`config.mk`:
```
export PLATFORM = ihp-sg13g2
export DESIGN_NAME = ppu_vram_port
export DESIGN_NICKNAME = d
export VERILOG_FILES = /design/src/rtl/ppu_pkg.sv /design/src/rtl/ppu_vaddr_reg.sv /design/src/rtl/ppu_vram_port.sv
export SDC_FILE = /design/constraint.sdc
export NUM_CORES = 1
export LEC_CHECK = 0
export ABC_AREA = 1
export BUFFER_PORTS_ARGS = -buffer_cell sg13g2_buf_2
export CORE_ASPECT_RATIO = 1.5
export CORE_MARGIN = 20
export CORE_UTILIZATION = 40
export CTS_CLUSTER_SIZE = 7
export DETAILED_ROUTE_END_ITERATION = 8
export GPL_TIMING_DRIVEN = 0
export HOLD_SLACK_MARGIN = 0.1
export PLACE_DENSITY_LB_ADDON = 0.15
export SYNTH_ARGS = -nofsm -noshare
export SYNTH_HDL_FRONTEND = slang
export SYNTH_SLANG_ARGS = --single-unit
```
`constraint.sdc`:
```
create_clock -name clk -period 1.6 [get_ports clk]
set_input_delay 0.32 -clock clk [delete_from_list [all_inputs] [get_ports clk]]
set_output_delay 0.32 -clock clk [all_outputs]
set_load 0.01 [all_outputs]
```
`src/rtl/ppu_pkg.sv`:
```
// Shared types and constants for the PPU VRAM access port.
// State encoding, CPU register indices and palette/mirror address constants.
package ppu_pkg;

   typedef enum logic [1:0] {
      IDLE   = 2'd0,
      WR     = 2'd1,
      RD     = 2'd2,
      RD_PAL = 2'd3
   } state_e;

   localparam logic [2:0]  REG_PPUADDR   = 3'd6;
   localparam logic [2:0]  REG_PPUDATA   = 3'd7;
   localparam logic [5:0]  PALETTE_HI    = 6'h3F;
   localparam logic [15:0] NT_MIRROR_OFS = 16'h1000;

   function automatic logic [13:0] vaddr_step(input logic inc32, input int alt);
      return inc32 ? 14'(alt) : 14'd1;
   endfunction

endpackage

```
`src/rtl/ppu_vaddr_reg.sv`:
```
// PPU VRAM address register v with the two-write $2006 toggle and 14-bit increment.
module ppu_vaddr_reg
   import ppu_pkg::*;
#(
   parameter int INC_ALT = 32
) (
   input  logic        clk,
   input  logic        rst_n,
   input  logic        addr_wr_i,
   input  logic [7:0]  wdata_i,
   input  logic        toggle_clr_i,
   input  logic        inc_en_i,
   input  logic        inc32_i,
   output logic [13:0] v_o
);

   logic [13:0] v_q, v_d;
   logic        toggle_q, toggle_d;

   // A coincident $2002 read still lets the write use the old toggle, then forces it low.
   always_comb begin
      v_d      = v_q;
      toggle_d = toggle_q;
      if (addr_wr_i) begin
         if (!toggle_q) begin
            v_d[13:8] = wdata_i[5:0];
            toggle_d  = 1'b1;
         end else begin
            v_d[7:0]  = wdata_i;
            toggle_d  = 1'b0;
         end
      end else if (inc_en_i) begin
         v_d = v_q + vaddr_step(inc32_i, INC_ALT);
      end
      if (toggle_clr_i) begin
         toggle_d = 1'b0;
      end
   end

   always_ff @(posedge clk or negedge rst_n) begin
      if (!rst_n) begin
         v_q      <= 14'd0;
         toggle_q <= 1'b0;
      end else begin
         v_q      <= v_d;
         toggle_q <= toggle_d;
      end
   end

   assign v_o = v_q;

endmodule

```
`src/rtl/ppu_vram_port.sv`:
```
// CPU-facing PPUADDR/PPUDATA port: v register, $2007 read buffer and VRAM req/ack handshake.
// Optional macro PPU_PALETTE_READ_BYPASS_EN: unbuffered palette reads with a mirror refill fetch.
module ppu_vram_port
   import ppu_pkg::*;
#(
   parameter int TIMEOUT = 16,
   parameter int INC_ALT = 32
) (
   input  logic        clk,
   input  logic        rst_n,
   input  logic [2:0]  reg_sel,
   input  logic        reg_wr,
   input  logic        reg_rd,
   input  logic [7:0]  reg_wdata,
   input  logic        status_rd,
   input  logic        ctrl_inc32,
   output logic [7:0]  reg_rdata,
   output logic        rd_valid,
   output logic        busy,
   output logic        err,
   output logic [15:0] vram_addr,
   output logic        vram_req,
   output logic        vram_we,
   output logic [7:0]  vram_wdata,
   input  logic [7:0]  vram_rdata,
   input  logic        vram_ack
);

   state_e      state_q, state_d;
   logic [15:0] cnt_q;
   logic [7:0]  wdata_q, rbuf_q, rdata_q, rd_byte;
   logic        rd_valid_q, err_q;
   logic [13:0] v;
   logic        idle, addr_wr, data_wr, data_rd, timeout, pal_hit, rd_final, inc_en;

   assign idle     = (state_q == IDLE);
   assign addr_wr  = idle && reg_wr && (reg_sel == REG_PPUADDR);
   assign data_wr  = idle && reg_wr && (reg_sel == REG_PPUDATA);
   assign data_rd  = idle && !reg_wr && reg_rd && (reg_sel == REG_PPUDATA);
   assign timeout  = !idle && !vram_ack && (cnt_q == 16'(TIMEOUT - 1));
   assign rd_final = vram_ack && (((state_q == RD) && !pal_hit) || (state_q == RD_PAL));
   assign inc_en   = rd_final || (vram_ack && (state_q == WR));

`ifdef PPU_PALETTE_READ_BYPASS_EN
   logic [7:0] pal_q;

   assign pal_hit = (v[13:8] == PALETTE_HI);
   assign rd_byte = (state_q == RD_PAL) ? pal_q : rbuf_q;

   // The palette byte is held back until the mirror refill completes the read.
   always_ff @(posedge clk or negedge rst_n) begin
      if (!rst_n) begin
         pal_q <= 8'h00;
      end else if ((state_q == RD) && vram_ack) begin
         pal_q <= vram_rdata;
      end
   end
`else
   assign pal_hit = 1'b0;
   assign rd_byte = rbuf_q;
`endif

   ppu_vaddr_reg #(
      .INC_ALT      (INC_ALT)
   ) u_vaddr (
      .clk          (clk),
      .rst_n        (rst_n),
      .addr_wr_i    (addr_wr),
      .wdata_i      (reg_wdata),
      .toggle_clr_i (status_rd),
      .inc_en_i     (inc_en),
      .inc32_i      (ctrl_inc32),
      .v_o          (v)
   );

   always_ff @(posedge clk or negedge rst_n) begin
      if (!rst_n) begin
         state_q <= IDLE;
      end else begin
         state_q <= state_d;
      end
   end

   always_comb begin
      state_d = state_q;
      unique case (state_q)
         IDLE: begin
            if (data_wr) begin
               state_d = WR;
            end else if (data_rd) begin
               state_d = RD;
            end
         end
         WR: begin
            if (vram_ack || timeout) begin
               state_d = IDLE;
            end
         end
         RD: begin
            if (vram_ack && pal_hit) begin
               state_d = RD_PAL;
            end else if (vram_ack || timeout) begin
               state_d = IDLE;
            end
         end
`ifdef PPU_PALETTE_READ_BYPASS_EN
         RD_PAL: begin
            if (vram_ack || timeout) begin
               state_d = IDLE;
            end
         end
`endif
         default: state_d = IDLE;
      endcase
   end

   always_comb begin
      busy       = !idle;
      vram_req   = !idle;
      vram_we    = (state_q == WR);
      vram_wdata = wdata_q;
      vram_addr  = {2'b00, v};
`ifdef PPU_PALETTE_READ_BYPASS_EN
      if (state_q == RD_PAL) begin
         vram_addr = {2'b00, v} - NT_MIRROR_OFS;
      end
`endif
      reg_rdata  = rdata_q;
      rd_valid   = rd_valid_q;
      err        = err_q;
   end

   // The timeout counter restarts on every state entry, so each phase gets the full budget.
   always_ff @(posedge clk or negedge rst_n) begin
      if (!rst_n) begin
         cnt_q      <= 16'd0;
         wdata_q    <= 8'h00;
         rbuf_q     <= 8'h00;
         rdata_q    <= 8'h00;
         rd_valid_q <= 1'b0;
         err_q      <= 1'b0;
      end else begin
         cnt_q      <= (idle || (state_d != state_q)) ? 16'd0 : cnt_q + 16'd1;
         rd_valid_q <= rd_final;
         err_q      <= timeout;
         if (data_wr) begin
            wdata_q <= reg_wdata;
         end
         if (rd_final) begin
            rdata_q <= rd_byte;
            rbuf_q  <= vram_rdata;
         end
      end
   end

endmodule

```
==> results of run 1 <==
==> state kept, by name, summed over array words and instances (netlist names) <==
| signal | flops |
|---|---|
| cnt_q | 16 |
| u_vaddr.v_o | 14 |
| rbuf_q | 8 |
| reg_rdata | 8 |
| vram_wdata | 8 |
| state_q | 2 |
| err | 1 |
| rd_valid | 1 |
| u_vaddr.toggle_q | 1 |
==> layout make-up <==
type | instances | area (sq um)
sequential | 59 | 2890
inverter | 50 | 279
clock inverter | 5 | 27.2
buffer | 11 | 87.1
tie | 2 | 14.5
timing repair buffer | 100 | 847
fill | 724 | 5760
multi-input combinational | 197 | 1770
clock buffer | 17 | 392
==> metal layers <==
metal	up-vias	GRT usage, %
Metal5	-	0
Metal4	0	0
Metal3	43	9.52
Metal2	1042	16.9
Metal1	1313	-
==> path summary, 6_finish.rpt <==
kind	slack, ns	to	cells past startpoint
max	0.05	u_vaddr.v_o[13]	10
min	0.17	rbuf_q[3]	3
max reg2reg	0.05	u_vaddr.v_o[13]	10
min reg2reg	0.28	cnt_q[0]	1
max in group asynchronous	0.75	cnt_q[3]	4
min in group asynchronous	0.51	u_vaddr.v_o[12]	3
==> kinds of logic after synthesis <==
kind of cell / count (synthesis)
AO/OA/AOI/OAI: 50
AND/OR/NAND/NOR: 143
buffers and inverters: 62
other: 1
multiplexers: 2
flip-flops: 59
XOR/XNOR: 2
==> what timing repair did <==
item,CTS,global route
setup buffers,2,19
resized for setup,0,10
cloned,0,0
pin swaps,1,10
hold buffers,0,1
endpoints found under the hold margin,0,1
endpoints found under the setup margin,3,18
==> through the flow <==
stage / TNS [ns] / area (sq um) / setup WS, ns
floorplan: 0 / 5020 / 0.106
detailed placement: -0.736 / 5710 / -0.268
finish: 0 / 6310 / 0.0525
global route: -0.261 / 6310 / -0.0943
global placement: -0.707 / 5570 / -0.247
CTS: 0 / 6140 / 0.0257
==> cells in the final DEF (no fill, tap or decap), drive strengths merged <==
| cell | netlist | layout |
|---|---|---|
| buf | 12 | 127 |
| dfrbpq | 59 | 59 |
| inv | 50 | 55 |
| nor2 | 52 | 52 |
| nand2 | 40 | 40 |
| nor3 | 22 | 22 |
| o21ai | 21 | 21 |
| a21oi | 19 | 19 |
| nand3 | 14 | 14 |
| a22oi | 8 | 8 |
| nor2b | 5 | 5 |
| nand4 | 3 | 3 |
| nor4 | 3 | 3 |
| mux2 | 2 | 2 |
| tielo | 1 | 2 |
| and2 | 2 | 2 |
| nand2b | 2 | 2 |
| xor2 | 1 | 1 |
| a221oi | 1 | 1 |
| a21o | 1 | 1 |
| xnor2 | 1 | 1 |
| dlygate4sd3 | 0 | 1 |
==> power by group through the flow <==
| stage | Clock [mW] | Sequential (mW) | Combinational (mW) |
|---|---|---|---|
| 4_1_cts | 1.21 | 2.57 | 0.795 |
| 3_5_place_dp | 0 | 2.59 | 0.781 |
| 6_report | 1.18 | 2.56 | 0.824 |
| 3_3_place_gp | 0 | 2.58 | 0.759 |
| 5_1_grt | 1.27 | 2.60 | 0.925 |
| 2_1_floorplan | 0 | 2.62 | 0.359 |
==> worst min-delay path, delay by kind of cell <==
kind	cells	cell delay, ns
buffers and inverters	1	0.05
AOI/OAI and AO/OA	1	0.03
and+or+nand+nor	1	0.03
==> run_results.csv, run 1 <==
group,metric,value,unit
floorplanning,io-pin-count,63,
routing,drtIter0Drc,142,
routing,wl_metal3,4380,microns
hold_path,hold_class,"input pin to flip-flop",
critical_path,critPathMaxStageDelay,0.19,ns
global_route,grt_max_degree,17,
timing,period_needed,1.55,ns
flow_run,maxCapViolCount,0,
timing,fmax,646,MHz
cts,clk_latency,0.33,ns
critical_path,crit_family,"simple AND/OR/NAND/NOR gates",
routing,top_layer,"Metal4",
power_and_ir_drop,p_sw_share,21.7,%
timing,slew_viol_final,0,
timing,fin_skew,0.00477,ns
floorplanning,rows,35,
critical_path,path_buf_inv,0,
power_and_ir_drop,power_switching,0.991,mW
power_and_ir_drop,combPwrFrac,18.0,%
placed_design,numPortBuffers,60,
cts,clk_path_buf_depth,2,
placed_design,placed_cells,399,
floorplanning,start_util,41.6,%
power_and_ir_drop,internal_power,3.58,mW
routing,drc,0,
global_route,grt_pass1_vias,2453,
floorplanning,die_height,177,microns
cts,cts_sinks,59,
layout,final_util,52.3,%
critical_path,setup.worst_path.class,"flip-flop to flip-flop",
synth,syn-mean-instance-area,15.7,sq um
timing,setup_violations,0,
layout,area_growth,25.7,%
placed_design,dpl.hpwl,8010,microns
synth,synth_top_area_share,57.6,%
synth,synth_comb_area_leader,"simple AND/OR/NAND/NOR gates",
timing,finalCritPeriodShare,96.7,%
cts,cts_buffers,17,
synth,synth_top_cell_by_area,"dfrbpq_1",
critical_path,slowest_stage,"dfrbpq_1",
hold_path,hp-start,"vram_rdata[3]",
floorplanning,dieWidth,131,microns
routing,post_drt_wl_per_cell,23.5,microns
routing,antenna_left,0,
critical_path,rr_startpoint,"u_vaddr.v_o[1]",
global_route,grt_pass1_wl,15900,microns
synth,synth_simple_gate_area_share,24.0,%
synth,ys_warn_count,1,
layout,instances_no_fill,441,
routing,metal2_length,5460,microns
routing,via_per_inst,5.44,
timing,worstMarginPinSlew,0.258,ns
power_and_ir_drop,power_density,725,mW/mm^2
synth,synth.most_common_cell,"dfrbpq_1",
synth,synth-seq-cells,59,
critical_path,cp_cell_sequence,"nand3_1, nor3_2, nand3_1, nand2_2, nand4_1, nor3_2, nand3_1, nand2b_2, nand3_1, a21oi_1",
synth,muxShareOfSynthArea,0.723,%
floorplanning,taps,0,
power_and_ir_drop,p_clk_share,25.9,%
routing,drt-total-wl,10400,microns
floorplanning,die-area,0.0233,sq mm
timing,slew-limit-headroom,89.7,%
critical_path,worstPathRequired,1.80,ns
placed_design,gp_congestion,0.526,
critical_path,arrival,1.75,ns
synth,ys.flop_type,"dfrbpq_1",
cts,tritoncts,"done",
critical_path,end_kind,"flip-flop",
synth,synth_compound_area_share,9.51,%
layout,nets,464,
synth,synth_cell_types,28,
critical_path,startpoint,"u_vaddr.v_o[1]",
power_and_ir_drop,max-vdd-ir-drop,5.01,mV
power_and_ir_drop,leakage,390,nW
timing,hold_viol,0,
cts,cts-root-buf,"buf_4",
critical_path,cpMostUsedCell,"nand3_1",
global_route,antenna_found_initial,0,
critical_path,critPathLaunchType,"flip-flop",
synth,syn-cell-area,0.00502,sq mm
routing,dr.pass1.iters,4,
layout,diodes,0,
synth,syn_inst,319,
timing,finalHoldWorstSlack,0.172,ns
synth,yosys.area_share.xor_xnor,0.579,%
global_route,track_usage,6.35,%
outcome,status,"finished, violations left",
cts,path_clk_slew,0.03,ns
floorplanning,core-area,0.0121,sq mm
routing,vias,2398,
power_and_ir_drop,p_total,4.57,mW
layout,drive_gt1_share,22.9,%
synth,synth_seq_area_share,57.6,%
cts,htree_levels,4,
outcome,failed_checks,"fanout limit",
routing,wl_metal4,518,microns
timing,rsz0062_at_grt,"yes",
global_route,overflow,0,
timing,fanout_violations,1,
power_and_ir_drop,p_seq_share,56.0,%
critical_path,critPathMaxFanout,4,
synth,synth_commonest_cells,"dfrbpq_1, nor2_1, inv_1",
synth,synthTopCellsByArea,"dfrbpq_1, nor2_1, inv_1",
(Power assumes the default switching activity.)
==> run 2: changes to the inputs <==
--- a/config.mk
+++ b/config.mk
@@ -15,6 +15,7 @@
 export GPL_TIMING_DRIVEN = 0
 export HOLD_SLACK_MARGIN = 0.1
 export PLACE_DENSITY_LB_ADDON = 0.15
+export SETUP_SLACK_MARGIN = 0.1
 export SYNTH_ARGS = -nofsm -noshare
 export SYNTH_HDL_FRONTEND = slang
 export SYNTH_SLANG_ARGS = --single-unit
==> run_results.csv, run 2 (synthesis results as in run 1) <==
group,metric,value,unit
critical_path,worst_r2r_path_depth,10,
cts,htree_levels,4,
layout,final_util,52.8,%
floorplanning,rows,35,
layout,nets,470,
floorplanning,taps,0,
critical_path,critPathMaxStageDelay,0.20,ns
cts,cts_buffers,17,
timing,fin_skew,0.00462,ns
critical_path,critPathMaxFanout,4,
floorplanning,dieWidth,131,microns
global_route,track_usage,6.37,%
timing,rsz0062_at_grt,"yes",
routing,vias,2455,
critical_path,critPathLaunchType,"flip-flop",
cts,cts-root-buf,"buf_4",
layout,instances_no_fill,447,
routing,wl_metal4,307,microns
cts,cts_sinks,59,
power_and_ir_drop,leakage,386,nW
critical_path,worstPathRequired,1.80,ns
cts,tritoncts,"done",
timing,fmax,651,MHz
placed_design,post_dp_cell_area,0.00571,sq mm
layout,n_fill_cell,722,
power_and_ir_drop,power_density,721,mW/mm^2
floorplanning,start_util,41.6,%
global_route,grt_pass1_vias,2461,
critical_path,rr_startpoint,"u_vaddr.v_o[0]",
layout,area_growth,27.1,%
layout,register_area,0.00289,sq mm
placed_design,numPortBuffers,60,
timing,setup_violations,0,
routing,post_drt_wl_per_cell,23.5,microns
layout,layout_commonest_cell,"buf_2",
layout,final_cell_mix,"buf_2, dfrbpq_1, nor2_1, inv_1, buf_1",
outcome,status,"finished, violations left",
timing,slew-limit-headroom,89.8,%
critical_path,startpoint,"u_vaddr.v_o[0]",
global_route,grt_max_degree,17,
placed_design,dpl.hpwl,8010,microns
placed_design,placed_cells,399,
layout,largest_register,"cnt_q",
routing,antenna_left,0,
critical_path,r2r_end,"u_vaddr.v_o[13]",
cts,clk_path_buf_depth,2,
routing,drtIter0Drc,153,
power_and_ir_drop,max-vdd-ir-drop,5.01,mV
routing,drc,0,
timing,hold_viol,0,
critical_path,arrival,1.74,ns
critical_path,cpMostUsedCell,"nand3_1",
critical_path,setup.worst_path.class,"flip-flop to flip-flop",
outcome,failed_checks,"fanout limit",
timing,fin_setup_tns,0,ns
cts,path_clk_slew,0.03,ns
timing,finalCritPeriodShare,96.0,%
layout,multiInputGateArea,0.00177,sq mm
critical_path,end_kind,"flip-flop",
critical_path,cp_cell_sequence,"nand3_1, nor3_2, nand3_1, nand2_2, nand4_1, nor3_2, nand3_1, nand2b_2, nand3_1, a21oi_1",
flow_run,maxCapViolCount,0,
hold_path,hold_class,"input pin to flip-flop",
routing,metal2_length,5770,microns
placed_design,gp_congestion,0.526,
routing,dr.pass1.iters,4,
floorplanning,die_height,177,microns
routing,via_per_inst,5.49,
critical_path,r2r_slack,0.06,ns
floorplanning,core-area,0.0121,sq mm
critical_path,endpoint,"u_vaddr.v_o[13]",
layout,largest_reg_flops,16,
global_route,overflow,0,
timing,worstMarginPinSlew,0.256,ns
floorplanning,io-pin-count,63,
critical_path,slowest_stage,"dfrbpq_2",
layout,fin_area,0.00637,sq mm
layout,diodes,0,
timing,period_needed,1.54,ns
global_route,grt_pass1_wl,15900,microns
routing,wl_metal3,4410,microns
timing,fanout_violations,1,
floorplanning,die-area,0.0233,sq mm
timing,slew_viol_final,0,
layout,drive_gt1_share,24.4,%
cts,clk_latency,0.32,ns
global_route,antenna_found_initial,0,
routing,drt-total-wl,10500,microns
## run 2: changes by cell type in the layout (fill, tap and decap cells not counted), sizes merged
cell	change
buf	+6
## run 2: worst max-delay path, delay by kind of cell, from the launching register on
kind / cells / cell delay [ns]
AND/OR/NAND/NOR: 9 / 1.13
flip-flops: 1 / 0.20
AO/OA/AOI/OAI: 1 / 0.09
## run 2: routing by layer
layer	vias to the layer above	global-route usage (%)	share of wire [%]
Metal3	39	9.53	42
Metal4	0	0	2.9
Metal1	1329	-	-
Metal2	1087	16.9	55
Metal5	-	0	0
## run 2: layout make-up
cell class | instances | share of cell area, %
tie | 2 | 0.228
sequential | 59 | 45.4
multi-input combinational | 197 | 27.8
clock buffer | 17 | 6.15
buffer | 12 | 1.51
timing repair buffer | 105 | 14.0
clock inverter | 5 | 0.427
inverter | 50 | 4.47
## run 2: metrics by stage
step | hold slack (ns) | power [mW] | setup WS (ns)
final | 0.173 | 4.60 | 0.0635
after global routing | 0.150 | 4.82 | -0.0630
after CTS | 0.101 | 4.58 | 0.0568
after detailed placement | 0.276 | 3.37 | -0.268
after global placement | 0.273 | 3.34 | -0.247
after floorplan | 0.258 | 2.98 | 0.106
## run 2: where the power goes
group | total [mW] | switching [mW] | internal (mW)
Sequential | 2.56 | 0.127 | 2.44
Clock | 1.18 | 0.423 | 0.760
Combinational | 0.849 | 0.455 | 0.394
Total | 4.60 | 1.01 | 3.59
## run 2: worst min-delay path by stage
stage | slack, ns | startpoint | cells past startpoint | to
final | 0.17 | vram_rdata[3] | 3 | rbuf_q[3]
after global routing | 0.15 | vram_rdata[3] | 3 | rbuf_q[3]
after CTS | 0.10 | status_rd | 2 | u_vaddr.toggle_q
after detailed placement | 0.28 | cnt_q[0] | 1 | cnt_q[0]
after global placement | 0.27 | cnt_q[0] | 1 | cnt_q[0]
after floorplan | 0.26 | cnt_q[0] | 1 | cnt_q[0]
## run 2: timing repair
| item | 4_1_cts | 5_1_grt |
|---|---|---|
| pin swaps | 6 | 10 |
| hold buffers | 0 | 1 |
| endpoints found under the setup margin | 13 | 24 |
| resized for setup | 2 | 17 |
| endpoints found under the hold margin | 0 | 1 |
| setup buffers | 6 | 19 |
